`config.mk`:
```
export PLATFORM = ihp-sg13g2
export DESIGN_NAME = rle_block_assembler
export DESIGN_NICKNAME = d
export VERILOG_FILES = /design/src/rtl/rle_block_assembler.sv
export SDC_FILE = /design/constraint.sdc
export NUM_CORES = 2
export LEC_CHECK = 0
export BUFFER_PORTS_ARGS = -buffer_cell sg13g2_buf_1
export CELL_PAD_IN_SITES_DETAIL_PLACEMENT = 0
export CELL_PAD_IN_SITES_GLOBAL_PLACEMENT = 1
export CORE_AREA = 22 22 462 465
export DETAILED_ROUTE_END_ITERATION = 16
export DIE_AREA = 0 0 484 487
export HOLD_SLACK_MARGIN = 0.15
export PLACE_DENSITY = 0.89
export SYNTH_ARGS = -nofsm -noshare
export SYNTH_HDL_FRONTEND = slang
export SYNTH_SLANG_ARGS = --single-unit
```
`constraint.sdc`:
```
create_clock -name clk -period 3.65 [get_ports clk]
set_input_delay 0.1825 -clock clk [delete_from_list [all_inputs] [get_ports clk]]
set_output_delay 0.1825 -clock clk [all_outputs]
set_load 0.02 [all_outputs]
```
`src/rtl/rle_block_assembler.sv`:
```
// ---------------------------------------------------------------------------
// rle_block_assembler
//
// Expands run-length coded JPEG coefficient symbols into 64-entry blocks held
// in zigzag order. Each completed block is presented as one flat vector to the
// downstream inverse-zigzag row selector.
//
// There are two banks. One bank is filled from the symbol stream while the
// other is held for the consumer. A bank is cleared when it is released, so
// coefficients that no symbol writes are already zero. The block never spends
// cycles writing zeros.
//
// Ports
//   clk, rst_n    clock; asynchronous active-low reset
//   sym_valid     a symbol is present
//   sym_ready     a symbol can be accepted this cycle (the filling bank is not full)
//   sym_run       number of zero coefficients that precede sym_value
//   sym_value     coefficient value
//   sym_eob       end of block; sym_run and sym_value are ignored when set
//   blk_data      completed block; zigzag index k is at
//                 [DATA_W*(64-k)-1 -: DATA_W]; all zeros when no block is held
//   blk_valid     blk_data holds a completed block
//   blk_ready     the consumer releases the presented block
//   err_overrun   one-cycle pulse after a symbol that addressed beyond index 63
// ---------------------------------------------------------------------------
module rle_block_assembler #(
  parameter int DATA_W = 8,
  parameter int RUN_W  = 6
) (
  input  logic                 clk,
  input  logic                 rst_n,
  input  logic                 sym_valid,
  output logic                 sym_ready,
  input  logic [RUN_W-1:0]     sym_run,
  input  logic [DATA_W-1:0]    sym_value,
  input  logic                 sym_eob,
  output logic [64*DATA_W-1:0] blk_data,
  output logic                 blk_valid,
  input  logic                 blk_ready,
  output logic                 err_overrun
);

  localparam int DEPTH = 64;
  // The target index is wide enough to hold pos (up to 64) plus the largest run
  // without wrapping, so an overrun is always detected.
  localparam int TGT_W = ((RUN_W > 7) ? RUN_W : 7) + 1;

  logic [DATA_W-1:0] bank [2][DEPTH];
  logic [1:0]        full;
  logic              wr_ptr;
  logic              rd_ptr;
  logic [6:0]        pos;
  logic              err_q;

  logic              accept;
  logic              release_blk;
  logic [TGT_W-1:0]  target;
  logic              in_range;
  logic              complete;

  // The handshake outputs depend only on registered state.
  // sym_ready never depends on sym_valid.
  assign sym_ready   = ~full[wr_ptr];
  assign blk_valid   = full[rd_ptr];
  assign err_overrun = err_q;

  // NOTE: every signal assigned in always_comb receives a default first. This
  // keeps the block free of inferred latches.
  always_comb begin
    accept      = sym_valid & sym_ready;
    release_blk = blk_valid & blk_ready;
    target      = TGT_W'(pos) + TGT_W'(sym_run);
    in_range    = (target <= TGT_W'(DEPTH - 1));
    // The bank completes on EOB, when the last index is written, or when a
    // symbol addresses beyond index 63. On overrun the current contents are
    // emitted as they are.
    complete    = accept & (sym_eob | (target >= TGT_W'(DEPTH - 1)));
  end

  always_comb begin
    blk_data = '0;
    if (blk_valid) begin
      for (int k = 0; k < DEPTH; k++) begin
        blk_data[DATA_W*(DEPTH-k)-1 -: DATA_W] = bank[rd_ptr][k];
      end
    end
  end

  // NOTE: sequential state uses non-blocking assignments only. Every register
  // therefore samples the values from before the edge, and the order of
  // statements below cannot change the result.
  always_ff @(posedge clk or negedge rst_n) begin
    if (!rst_n) begin
      // NOTE: the banks are reset explicitly. A partially filled block must be
      // discarded, and the zero-fill scheme relies on every bank starting at zero.
      for (int b = 0; b < 2; b++) begin
        for (int k = 0; k < DEPTH; k++) begin
          bank[b][k] <= '0;
        end
      end
      full   <= 2'b00;
      wr_ptr <= 1'b0;
      rd_ptr <= 1'b0;
      pos    <= '0;
      err_q  <= 1'b0;
    end else begin
      err_q <= accept & ~sym_eob & ~in_range;

      // A release clears the bank it frees. A release and a completion in the
      // same cycle touch different banks, because the filling bank is never full.
      if (release_blk) begin
        full[rd_ptr] <= 1'b0;
        rd_ptr       <= ~rd_ptr;
        for (int k = 0; k < DEPTH; k++) begin
          bank[rd_ptr][k] <= '0;
        end
      end

      if (accept & ~sym_eob & in_range) begin
        bank[wr_ptr][target[5:0]] <= sym_value;
      end

      if (accept) begin
        if (complete) begin
          full[wr_ptr] <= 1'b1;
          wr_ptr       <= ~wr_ptr;
          pos          <= '0;
        end else begin
          pos <= target[6:0] + 7'd1;
        end
      end
    end
  end

endmodule

```
==> reports/results.md <==
### Outcome
* finished, violations left — outcome
* fanout limit — failing checks

### Drt
* 5 — DRT Pass-1 Iters
* 41829 — total number of vias
* Metal5 — highest layer used for signal routing
* 104.9 mm — Metal3 routed WL
* 122.6 mm — post-route Metal2 wirelength
* 2368 — initial drt markers
* 6.372 — vias per cell
* 35.91 um — wire length per cell
* 8.108 mm — Metal4 Wirelength
* 235.7 mm — Routed WL
* 0 — number of remaining DRC errors
* 0 — Routed Antenna Nets

### Global route
* 0 — overflow left after global routing
* 12.58% — total global-route track usage
* 343.5 mm — first-pass GRT wire length
* 4 — antenna violations before repair
* 43076 — via count of the first global-routing pass
* 17 — largest net degree at the start of global routing

### Synthesis
* 5627 — instance count of the mapped netlist
* 5646 — syn nets
* 102100 um^2 — cell area after technology mapping
* dfrbpq_1 — Post-synth top flop
* 49.69% — post-synthesis sequential area ratio
* 18.15 um^2 — average size of a mapped cell
* 1 — number of synthesis warnings
* 38 — synth unique cells
* 1036 — Synth Register Bits

### Timing
* 0.01182 ns — clock tree skew after final layout
* no — setup repair after global routing missed its margin
* 0 — count of endpoints failing hold in the final timing report
* 0 — Slew Limit Fails
* 324.1 MHz — fmax
* 58.91% — worst relative slew slack
* 0 — count of endpoints failing setup in the final report
* 84.53% — post-route fraction of the period consumed by the critical path
* 3.085 ns — minimum clock period after layout
* 2 — max-fanout violation count
* 0 ns — Setup TNS Final
* 1.030 ns — worst-margin pin slew

### Worst setup path
* 3 — crit path buf inv count
* flip-flop — Worst setup SP type
* 0.56 ns — flop2flop setup slack
* bank[171] — capture instance of the worst register-to-register path
* pos[0] — R2R Path Start
* 8 — worst-path fanout max
* a21o_1 -> a221oi_1 -> buf_1 -> or2_1 -> buf_1 -> nor4_1 -> nor3_1 -> buf_1 -> or2_1 -> mux2_1 — critical path, cell by cell
* 0.78 ns — maximum single-stage delay on the critical path
* flip-flop — crit end category
* reg2reg — class of the most critical setup path
* 3.94 ns — required time of the critical path
* 10 — Reg2Reg Depth
* buf_1 — most repeated library cell on the critical path
* simple AND/OR/NAND/NOR gates — gate family responsible for the most delay along the worst path
* nor3_1 — master of the slowest instance on the critical path
* 3.38 ns — Data arrival, critical path

### Die
* 235700 um^2 — Die Outline Area
* 117 — Std-Cell Rows
* 487 um — die height
* 0 — Well Taps
* 484 um — Die Span X
* 194500 um^2 — placeable core area
* 52.52% — Starting Density
* 534 — number of top-level design ports

### Layout
* buf_1 (1355), dfrbpq_1 (1036), and2_1 (1009) — most used cells in the layout excluding fill and tap cells
* 3.795% — share of final-layout standard cells stronger than drive strength 1
* buf_1 — most frequent standard cell in the layout excluding fill and tap cells
* 58.35% — core utilization of the finished layout
* 6579 — Final #Nets
* 9820 — filler cell count in the final layout
* 11.10% — Area growth, synth to finish

### Hold path
* sym_run[0] — startpoint of the tightest hold check path
* 5 — Min-Delay Path Depth
* in2reg — worst hold-check path type
* pos[0] — end point of the worst hold path

### Placed design
* 180.1 mm — Post-DP HPWL
* 533 — port bufs
* 0.5678 — global placement routability congestion

### Clock network
* 1036 — TritonCTS sink count
* 0.42 ns — Clock Latency Late Sink
* 179 — clock buffers created by TritonCTS
* done — clock tree from TritonCTS
* 5 — number of levels the H-tree was split into
* 7 — hold buffer count at CTS
* 0 — number of post-CTS setup repair buffers
* 0.02 ns — clock transition time at the flip-flop clock pins of the worst setup and hold paths
* 4 — number of buffers between clock root and the deepest sink
* 0 — quantity of gates resized following cts
* buf_16 — root buffer cell

### Power and ir drop
* 5818 nW — leakage power
* 284.2 nW/um^2 — power density over the cells
* 5.277 mV — VDD IR-drop max

### Run
* 0 — Max Cap Violations

[area by class of cell]
cell class	count	area (um^2)	area share [%]
multi-input cells	3950	44190	38.94
flip-flops and latches	1036	50750	44.73
diodes	3	16.33	0.01439
clock inverters	1	10.89	0.009595
clock buffers	181	8210	7.236
inverters	7	39.92	0.03518
repair buffers	1386	10250	9.030
[through the flow]
| step | setup WS (ns) | cells | power (mW) | cell area (um^2) | hold slack (ns) |
|---|---|---|---|---|---|
| 6_report | 0.5648 | 6564 | 32.25 | 113500 | 0.2649 |
| 5_1_grt | 0.3190 | 6561 | 33.22 | 113400 | 0.1946 |
| 4_1_cts | 0.5612 | 6561 | 32.20 | 113400 | 0.1708 |
| 3_5_place_dp | 0.4939 | 6372 | 21.51 | 105100 | 0.2854 |
| 3_3_place_gp | 0.5412 | 6372 | 21.40 | 105100 | 0.2817 |
| 2_1_floorplan | 1.882 | 5627 | 19.88 | 102100 | 0.2432 |
[Yosys cell counts, types with 50 or more instances]
cell | instances | area [um^2]
buf_1 | 407 | 2954
nor2_1 | 536 | 3890
nand3_1 | 50 | 453.6
buf_8 | 77 | 1816
and2_1 | 1009 | 9154
or2_1 | 68 | 616.9
a21oi_1 | 518 | 4699
o21ai_1 | 50 | 453.6
dfrbpq_1 | 1036 | 50750
buf_4 | 95 | 1379
nor2b_1 | 519 | 4708
mux2_1 | 997 | 18090
[registers in the layout, summed over array words and instances, names as in the netlist]
register,count
bank,1024
err_overrun,1
full,2
pos,7
rd_ptr,1
wr_ptr,1
[per-layer routing]
layer | GRT usage [%] | vias to the layer above
Metal5 | 0 | -
Metal4 | 0.4018 | 8
Metal3 | 20.14 | 962
Metal2 | 30.87 | 19782
Metal1 | - | 21077
[how the worst max path moves through the flow]
| stage | startpoint | endpoint | slack (ns) | depth (start not counted) |
|---|---|---|---|---|
| 2_1_floorplan | wr_ptr | bank[921] | 1.88 | 12 |
| 3_3_place_gp | sym_run[0] | bank[173] | 0.54 | 11 |
| 3_5_place_dp | sym_run[0] | bank[171] | 0.49 | 11 |
| 4_1_cts | rd_ptr | blk_data[310] | 0.56 | 11 |
| 5_1_grt | rd_ptr | blk_data[310] | 0.32 | 11 |
| 6_report | pos[0] | bank[171] | 0.56 | 10 |
[worst reg2reg max path: stages, from the launching register on]
cell and delay, ns:
dfrbpq_1 0.21, a21o_1 0.14, a221oi_1 0.32, buf_1 0.23
or2_1 0.15, buf_1 0.17, nor4_1 0.09, nor3_1 0.78
buf_1 0.36, or2_1 0.29, mux2_1 0.22
[kinds of logic after synthesis]
group | after synthesis | synth area share [%]
DFF | 1036 | 49.69
AOI/OAI and AO/OA | 588 | 5.298
buffers and inverters | 641 | 7.039
and+or+nand+nor | 2350 | 20.04
muxes | 998 | 17.73
xor gates and xnor gates | 14 | 0.1990
[power breakdown]
part / total [mW] / switching [mW] / internal, mW
Sequential: 16.4 / 0.210 / 16.2
Clock: 10.8 / 3.56 / 7.22
Combinational: 5.10 / 3.59 / 1.51
Total: 32.3 / 7.36 / 24.9
Power figures use the tool's default switching activity.
